### config.mk
export PLATFORM = ihp-sg13g2
export DESIGN_NAME = tl_l1_req_arbiter
export DESIGN_NICKNAME = d
export VERILOG_FILES = /design/src/rtl/tl_l1_req_arbiter.sv
export SDC_FILE = /design/constraint.sdc
export NUM_CORES = 1
export LEC_CHECK = 0
export BUFFER_PORTS_ARGS = -buffer_cell sg13g2_buf_2
export CORE_MARGIN = 20
export CORE_UTILIZATION = 41
export DETAILED_ROUTE_END_ITERATION = 16
export PLACE_DENSITY = 0.79
export SLEW_MARGIN = 20
export SYNTH_ARGS = -nofsm -noshare
export SYNTH_HDL_FRONTEND = slang
export SYNTH_SLANG_ARGS = --single-unit
### constraint.sdc
create_clock -name clk -period 2.7 [get_ports clk]
set_input_delay 0.405 -clock clk [delete_from_list [all_inputs] [get_ports clk]]
set_output_delay 0.405 -clock clk [all_outputs]
set_load 0.01 [all_outputs]
### src/rtl/tl_l1_req_arbiter.sv
// Round-robin arbiter sharing one single-outstanding TileLink adapter port.
// Optional TL_ARB_PRIO0_EN: requester 0 gets strict priority over the rest.
`ifndef TL_ADDR_BITS
`define TL_ADDR_BITS 32
`endif
`ifndef TL_SIZE_BITS
`define TL_SIZE_BITS 3
`endif
`ifndef TL_DATA_BYTES
`define TL_DATA_BYTES 4
`endif
`ifndef TL_SOURCE_BITS
`define TL_SOURCE_BITS 2
`endif

module tl_l1_req_arbiter #(
  parameter int NUM_REQ = 4
) (
  input  logic clk,
  input  logic rst,
  input  logic [NUM_REQ-1:0] req_valid,
  output logic [NUM_REQ-1:0] req_ready,
  input  logic [2*NUM_REQ-1:0] req_type,
  input  logic [`TL_ADDR_BITS*NUM_REQ-1:0] req_address,
  input  logic [`TL_SIZE_BITS*NUM_REQ-1:0] req_size,
  input  logic [`TL_DATA_BYTES*8*NUM_REQ-1:0] req_wdata,
  input  logic [`TL_DATA_BYTES*NUM_REQ-1:0] req_wmask,
  output logic [NUM_REQ-1:0] resp_valid,
  output logic resp_err,
  output logic [`TL_DATA_BYTES*8-1:0] resp_data,
  output logic start_transaction,
  output logic [1:0] transaction_type,
  output logic [`TL_ADDR_BITS-1:0] address,
  output logic [`TL_SIZE_BITS-1:0] size,
  output logic [`TL_SOURCE_BITS-1:0] source,
  output logic [`TL_DATA_BYTES*8-1:0] write_data,
  output logic [`TL_DATA_BYTES-1:0] write_mask,
  input  logic transaction_done,
  input  logic [`TL_DATA_BYTES*8-1:0] read_data
);

  localparam int AW = `TL_ADDR_BITS;
  localparam int SW = `TL_SIZE_BITS;
  localparam int DW = `TL_DATA_BYTES*8;
  localparam int MW = `TL_DATA_BYTES;
  localparam int SRCW = `TL_SOURCE_BITS;
  localparam int IW = $clog2(NUM_REQ);

  if (NUM_REQ < 2 || NUM_REQ > (1 << SRCW)) begin : g_bad_cfg
    $error("NUM_REQ out of range for TL_SOURCE_BITS");
  end

  typedef enum logic [2:0] {
    IDLE, ISSUE, WAIT, RESP, REJECT
  } state_t;

  state_t state;
  logic [IW-1:0] rr_ptr;
  logic [IW-1:0] grant_q;
  logic [IW-1:0] gnt_idx;
  logic gnt_any;
  logic [NUM_REQ-1:0] gnt_oh;
  logic [NUM_REQ-1:0] q_oh;
  logic [1:0] sel_type;
  logic [AW-1:0] sel_addr;
  logic [SW-1:0] sel_size;
  logic [DW-1:0] sel_wdata;
  logic [MW-1:0] sel_wmask;

  // Search starts one past the last winner so it drops to lowest priority.
  always_comb begin
    int idx;
    idx = 0;
    gnt_any = 1'b0;
    gnt_idx = '0;
`ifdef TL_ARB_PRIO0_EN
    if (req_valid[0]) begin
      gnt_any = 1'b1;
    end else begin
      for (int k = 1; k < NUM_REQ; k++) begin
        idx = (int'(rr_ptr) - 1 + k) % (NUM_REQ - 1) + 1;
        if (!gnt_any && req_valid[IW'(idx)]) begin
          gnt_any = 1'b1;
          gnt_idx = IW'(idx);
        end
      end
    end
`else
    for (int k = 1; k <= NUM_REQ; k++) begin
      idx = (int'(rr_ptr) + k) % NUM_REQ;
      if (!gnt_any && req_valid[IW'(idx)]) begin
        gnt_any = 1'b1;
        gnt_idx = IW'(idx);
      end
    end
`endif
    if (state != IDLE || rst) gnt_any = 1'b0;
  end

  assign gnt_oh = {{(NUM_REQ-1){1'b0}}, 1'b1} << gnt_idx;
  assign q_oh = {{(NUM_REQ-1){1'b0}}, 1'b1} << grant_q;
  assign req_ready = gnt_any ? gnt_oh : '0;

  always_comb begin
    sel_type = '0;
    sel_addr = '0;
    sel_size = '0;
    sel_wdata = '0;
    sel_wmask = '0;
    for (int i = 0; i < NUM_REQ; i++) begin
      if (IW'(i) == gnt_idx) begin
        sel_type = req_type[2*i +: 2];
        sel_addr = req_address[AW*i +: AW];
        sel_size = req_size[SW*i +: SW];
        sel_wdata = req_wdata[DW*i +: DW];
        sel_wmask = req_wmask[MW*i +: MW];
      end
    end
  end

  always_ff @(posedge clk or posedge rst) begin
    if (rst) begin
      state <= IDLE;
      rr_ptr <= IW'(NUM_REQ - 1);
      grant_q <= '0;
      start_transaction <= 1'b0;
      transaction_type <= '0;
      address <= '0;
      size <= '0;
      source <= '0;
      write_data <= '0;
      write_mask <= '0;
      resp_valid <= '0;
      resp_err <= 1'b0;
      resp_data <= '0;
    end else begin
      start_transaction <= 1'b0;
      resp_valid <= '0;
      unique case (state)
        IDLE: begin
          if (gnt_any) begin
            grant_q <= gnt_idx;
            transaction_type <= sel_type;
            address <= sel_addr;
            size <= sel_size;
            source <= SRCW'(gnt_idx);
            write_data <= sel_wdata;
            write_mask <= sel_wmask;
`ifdef TL_ARB_PRIO0_EN
            if (gnt_idx != '0) rr_ptr <= gnt_idx;
`else
            rr_ptr <= gnt_idx;
`endif
            if (sel_type == 2'd3) begin
              state <= REJECT;
              resp_valid <= gnt_oh;
              resp_err <= 1'b1;
              resp_data <= '0;
            end else begin
              state <= ISSUE;
              start_transaction <= 1'b1;
            end
          end
        end
        ISSUE: state <= WAIT;
        WAIT: begin
          if (transaction_done) begin
            state <= RESP;
            resp_valid <= q_oh;
            resp_err <= 1'b0;
            resp_data <= read_data;
          end
        end
        RESP, REJECT: begin
          state <= IDLE;
          resp_err <= 1'b0;
        end
        default: state <= IDLE;
      endcase
    end
  end

endmodule

==> results of run 1 <==
## cells by family after synthesis
kind of cell / synth area share
mux: 0.3555
flops: 0.4916
simple gates: 0.05524
buf+inv: 0.05925
compound gates: 0.03719
xor+xnor: 0.001234
## worst max-delay path, stage by stage, from the launching register on
cell and delay (ns):
dfrbpq_1 0.21, and2_1 0.10, o21ai_1 0.12, nand3_1 0.34
buf_1 0.18, nor3_1 0.18, buf_2 0.15
## worst min path at each step
stage / cells after the start / slack, ns / from / end
after floorplan: 1 / 0.28 / state[2] / state[1]
after global placement: 2 / 0.29 / resp_data[22] / resp_data[22]
after detailed placement: 2 / 0.29 / resp_data[21] / resp_data[21]
after CTS: 3 / 0.18 / read_data[7] / resp_data[7]
after global routing: 3 / 0.17 / read_data[3] / resp_data[3]
final: 3 / 0.20 / read_data[7] / resp_data[7]
## state kept, by name, indices dropped and copies added, names as in the netlist
register	cells
address	32
resp_data	32
write_data	32
resp_valid	4
write_mask	4
size	3
state	3
grant_q	2
rr_ptr	2
transaction_type	2
resp_err	1
start_transaction	1
## through the flow
step | util | area, um^2 | std cells | worst slack, ns
finish | 0.6191 | 17400 | 1005 | 0.6354
global route | 0.6191 | 17400 | 1005 | 0.4618
CTS | 0.6191 | 17400 | 1005 | 0.5788
detailed placement | 0.5637 | 15840 | 946 | 0.6027
global placement | 0.5637 | 15840 | 946 | 0.6093
floorplan | - | 11760 | 466 | 0.06504
## per-layer routing
| metal | part of all wire | track usage |
|---|---|---|
| Metal2 | 0.52 | 0.2667 |
| Metal3 | 0.46 | 0.1809 |
| Metal4 | 0.028 | 0.005037 |
| Metal5 | 0 | 0 |
## cells in the final DEF (no fill, tap or decap)
cell,instances
a21oi_1,4
nor2b_1,4
inv_2,1
buf_1,61
and3_1,2
nor2_1,9
nor3_2,1
xnor2_1,1
and2_1,3
nor3_1,3
buf_2,456
dfrbpq_1,118
or2_1,3
nand2b_1,3
nand2_1,40
nand3b_1,3
and4_1,1
buf_8,33
inv_1,45
nand3_1,6
buf_16,16
o21ai_1,37
a21o_1,4
mux4_1,73
a221oi_1,1
mux2_2,1
mux2_1,76
## power by group through the flow
stage / registers [W] / clock network [W] / logic, W
floorplan: 0.00392 / 0 / 0.00221
global placement: 0.00381 / 0 / 0.00340
detailed placement: 0.00382 / 0 / 0.00345
CTS: 0.00382 / 0.00247 / 0.00346
global route: 0.00388 / 0.00257 / 0.00366
finish: 0.00381 / 0.00246 / 0.00343
## layout make-up
type	count	area (um^2)	area share
clock buffer	49	1504	0.08645
clock inverter	10	54.43	0.003129
inverter	36	197.8	0.01137
multi-input combinational	275	5282	0.3036
sequential	118	5781	0.3323
timing repair buffer	517	4580	0.2632
==> flow_metrics.py, run 1 <==
metrics = {
    "timing": {
        "rsz0062_at_grt": "no",
        "final-setup-viol-count": 0,
        "fmax_ghz": 0.4844,
        "hold_viol": 0,
        "maxSlewViolCount": 0,
        "hold_ws_ns": 0.1998,
        "relSlewSlack": 0.8398,
        "drv_fanout": 1,
        "finalCriticalPeriod_ns": 2.065,
        "skew_ns": 0.006610,
        "period_share": 0.7647,
        "tightest_slew_ns": 0.4016,
        "tns_ns": 0,
    },
    "clock_network": {
        "cts_tree": "built",
        "clkLatencyLatePin_ns": 0.37,
        "cts.sinks": 118,
        "htree_levels": 5,
        "post-cts-setup-buffers": 0,
        "ctsResizeCount": 0,
        "clk_pin_slew_ns": 0.03,
        "clockBufferDepth": 3,
        "cts_made_buffers": 49,
        "hold_buffers": 0,
        "cts_root_buf": "buf_8",
    },
    "yosys": {
        "ys_seq_area_frac": 0.4916,
        "synth.distinct_cells": 28,
        "ys_top_cells_by_count": "dfrbpq_1, mux2_1, mux4_1",
        "yosysTopAreaCell": "dfrbpq_1",
        "ys_warn_count": 1,
        "synth.ff_latch_count": 118,
        "synth_area_um2": 11760,
        "syn-num-nets": 797,
        "avgSynthCellArea_um2": 25.23,
        "synth_top_area_share": 0.4916,
        "yosys_most_used_dff": "dfrbpq_1",
        "syn_inst": 466,
        "synth_area_leaders": "dfrbpq_1, mux4_1, mux2_1",
        "yosysMostFrequentCell": "dfrbpq_1",
    },
    "global_route": {
        "grt_max_degree": 17,
        "grt_pass1_wl_um": 52770,
        "antenna_found_initial": 0,
        "grt_use_total": 0.1107,
        "grt_pass1_vias": 6336,
        "grt_overflow": 0,
    },
    "floorplanning": {
        "io_pins": 448,
        "start_util": 0.4185,
        "die_w_um": 209.4,
        "die-area_um2": 43830,
        "rows": 44,
        "nWellTaps": 0,
        "core_um2": 28100,
        "die_y_um": 209.4,
    },
    "placed_design": {
        "dp_hpwl_um": 31720,
        "routabilityCongestion": 0.6722,
        "portBuffers": 447,
    },
    "worst_setup_path": {
        "startpoint_type": "register",
        "regToRegEndpoint": "address[10]",
        "critPathKind": "register to primary output",
        "rrSetupSlack_ns": 0.87,
        "r2r_start": "rr_ptr[0]",
        "cp_max_fo": 7,
        "crit_end": "req_ready[0]",
        "worstPathRequired_ns": 2.30,
        "reg2reg_depth": 7,
        "critPathCaptureType": "primary output",
        "worstPathArrival_ns": 1.66,
        "startpoint": "rr_ptr[0]",
    },
    "route": {
        "wl_per_cell_um": 37.04,
        "wirelength_um": 37230,
        "first_pass_iters": 4,
        "metal2Wirelength_um": 19210,
        "avgViaCountPerCell": 5.756,
        "drt_iter0_markers": 245,
        "dr_wl_metal3_um": 16970,
        "final_antenna_net_count": 0,
        "route.detailed.drc": 0,
        "vias": 5785,
        "dr_wl_metal4_um": 1050,
    },
    "pwr": {
        "p_seq_frac": 0.393,
        "intPower_w": 0.007279,
        "clockPowerShare": 0.253,
        "finalPower_w": 0.009699,
        "p_comb_frac": 0.354,
        "ir_worst_vdd_uv": 6472,
        "p_per_area_nw_per_um2": 557.5,
        "power.leakage_nw": 832.0,
        "power_switching_w": 0.002420,
        "switching_share": 0.2495,
    },
    "outcome": {
        "violations": "max-fanout violations",
        "status": "finished with violations",
    },
    "cells_and_area": {
        "drive_gt1_frac": 0.5055,
        "area_growth_pct": 47.96,
        "nets": 1328,
        "fill_cells": 1353,
        "n_antenna_cell": 0,
    },
    "hold_path": {
        "hp-class": "input pin to register",
    },
    "job": {
        "drv_cap": 0,
    },
}
No activity file was read; power rests on OpenSTA's default activity.
==> inputs of run 2 (changes only) <==
==> constraint.sdc (replaced) <==
create_clock -name clk -period 1.7 [get_ports clk]
set_input_delay 0.255 -clock clk [delete_from_list [all_inputs] [get_ports clk]]
set_output_delay 0.255 -clock clk [all_outputs]
set_load 0.01 [all_outputs]
==> run 2 against run 1 <==
  * The run still ends with max-fanout violations unresolved
  * Sequential power grew 59%
  * Via count grew 2.1%
  * Sequential share of layout area shrank 0.92 points
  * Global-route usage shrank 0.11 points
  * Register-to-register slack lost 0.82 ns
  * Non-clock buffer count grew 22
  * Largest cell class unchanged
==> flow_metrics.py, run 2 (synthesis results as in run 1) <==
metrics = {
    "outcome": {
        "status": "finished with violations",
        "violations": "max-fanout violations",
    },
    "pwr": {
        "power.leakage_nw": 815.3,
        "ir_worst_vdd_uv": 12420,
        "p_per_area_nw_per_um2": 882.8,
        "finalPower_w": 0.01580,
    },
    "clock_network": {
        "clockBufferDepth": 3,
        "cts_made_buffers": 49,
        "htree_levels": 5,
        "cts_tree": "built",
        "cts_root_buf": "buf_8",
        "clk_pin_slew_ns": 0.03,
        "hold_buffers": 0,
        "cts.sinks": 118,
        "clkLatencyLatePin_ns": 0.37,
    },
    "placed_design": {
        "dp_hpwl_um": 31190,
        "dp.cells": 960,
        "post-place-ws_ns": -0.007077,
        "portBuffers": 447,
        "routabilityCongestion": 0.6642,
    },
    "route": {
        "first_pass_iters": 5,
        "route.detailed.drc": 0,
        "final_antenna_net_count": 0,
        "wl_per_cell_um": 36.22,
        "drt_iter0_markers": 296,
        "vias": 5907,
        "avgViaCountPerCell": 5.752,
        "wirelength_um": 37200,
    },
    "timing": {
        "tightest_slew_ns": 0.2285,
        "skew_ns": 0.006561,
        "maxSlewViolCount": 0,
        "finalCriticalPeriod_ns": 1.652,
        "period_share": 0.9720,
        "relSlewSlack": 0.9089,
        "fmax_ghz": 0.6052,
        "final-setup-viol-count": 0,
        "timing.final.ws_setup_ns": 0.04753,
        "drv_fanout": 1,
        "hold_viol": 0,
    },
    "floorplanning": {
        "io_pins": 448,
        "die-area_um2": 43830,
        "die_y_um": 209.4,
        "start_util": 0.4185,
        "core_um2": 28100,
        "nWellTaps": 0,
        "rows": 44,
        "die_w_um": 209.4,
    },
    "cells_and_area": {
        "layout_commonest_cell": "buf_2",
        "final_cells": 1027,
        "drive_gt1_frac": 0.5268,
        "area_growth_pct": 52.23,
        "n_antenna_cell": 0,
        "reg_top3": "address x32, resp_data x32, write_data x32",
        "most-common-layout-cells": "buf_2, dfrbpq_1, mux2_1, mux4_1, buf_1",
        "postLayoutCoreUtil": 0.6370,
        "nets": 1350,
    },
    "global_route": {
        "grt_overflow": 0,
        "grt_use_total": 0.1096,
        "antenna_found_initial": 0,
        "grt_pass1_wl_um": 52520,
        "grt_pass1_vias": 6369,
        "grt_max_degree": 17,
    },
    "worst_setup_path": {
        "startpoint_type": "register",
        "critPathCaptureType": "register",
        "critPathKind": "register to register",
        "worstPathArrival_ns": 1.90,
        "cp_max_fo": 8,
        "worstPathRequired_ns": 1.95,
    },
    "hold_path": {
        "hp-class": "input pin to register",
    },
    "job": {
        "drv_cap": 0,
    },
}
## run 2: cell type report
cell class | count | area, um^2
Inverter | 36 | 210.5
Fill cell | 1298 | 10200
Clock buffer | 49 | 1504
Clock inverter | 10 | 54.43
Multi-Input combinational cell | 275 | 5298
Timing Repair Buffer | 539 | 5051
Sequential cell | 118 | 5782
## run 2: routing by layer
layer,vias to the layer above,wire length (um),global-route usage
Metal5,-,0,0
Metal4,0,1035,0.0005037
Metal3,150,16910,0.1769
Metal2,2751,19250,0.2716
Metal1,3006,-,-
## run 2: critical path: stages (launching register included)
cell and delay [ns]:
dfrbpq_2 0.20, and2_1 0.09, a221oi_1 0.23, buf_4 0.18, buf_2 0.19, buf_2 0.23, mux4_1 0.28, mux2_1 0.12
## run 2: final timing paths
path / startpoint / to / slack (ns) / depth (start not counted)
max reg2reg: rr_ptr[0] / write_data[12] / 0.05 / 7
max: rr_ptr[0] / write_data[12] / 0.05 / 7
min: read_data[14] / resp_data[14] / 0.05 / 3
min in group asynchronous: rst / address[14] / 0.18 / 2
min reg2reg: resp_data[0] / resp_data[0] / 0.29 / 2
max in group asynchronous: rst / resp_data[8] / 1.00 / 4
## run 2: timing repair
| action | CTS | global route |
|---|---|---|
| setup buffers | 2 | 6 |
| resized for setup | 6 | 18 |
| endpoints found under the setup margin | 2 | 41 |
| pin swaps | 1 | 5 |
## run 2: report_power, final
group / internal [W] / switching, W / total (W)
registers: 0.00558 / 0.000465 / 0.00605
logic: 0.00351 / 0.00235 / 0.00587
clock network: 0.00280 / 0.00109 / 0.00389
## run 2: stage by stage
stage               area [um^2]  hold WS, ns  setup TNS [ns]
floorplan                 11760       0.2793               0
global placement          16130       0.2870               0
detailed placement        16130       0.2882       -0.007077
CTS                       17730      0.02341               0
global route              17900      0.02698       -0.002196
finish                    17900      0.04945               0
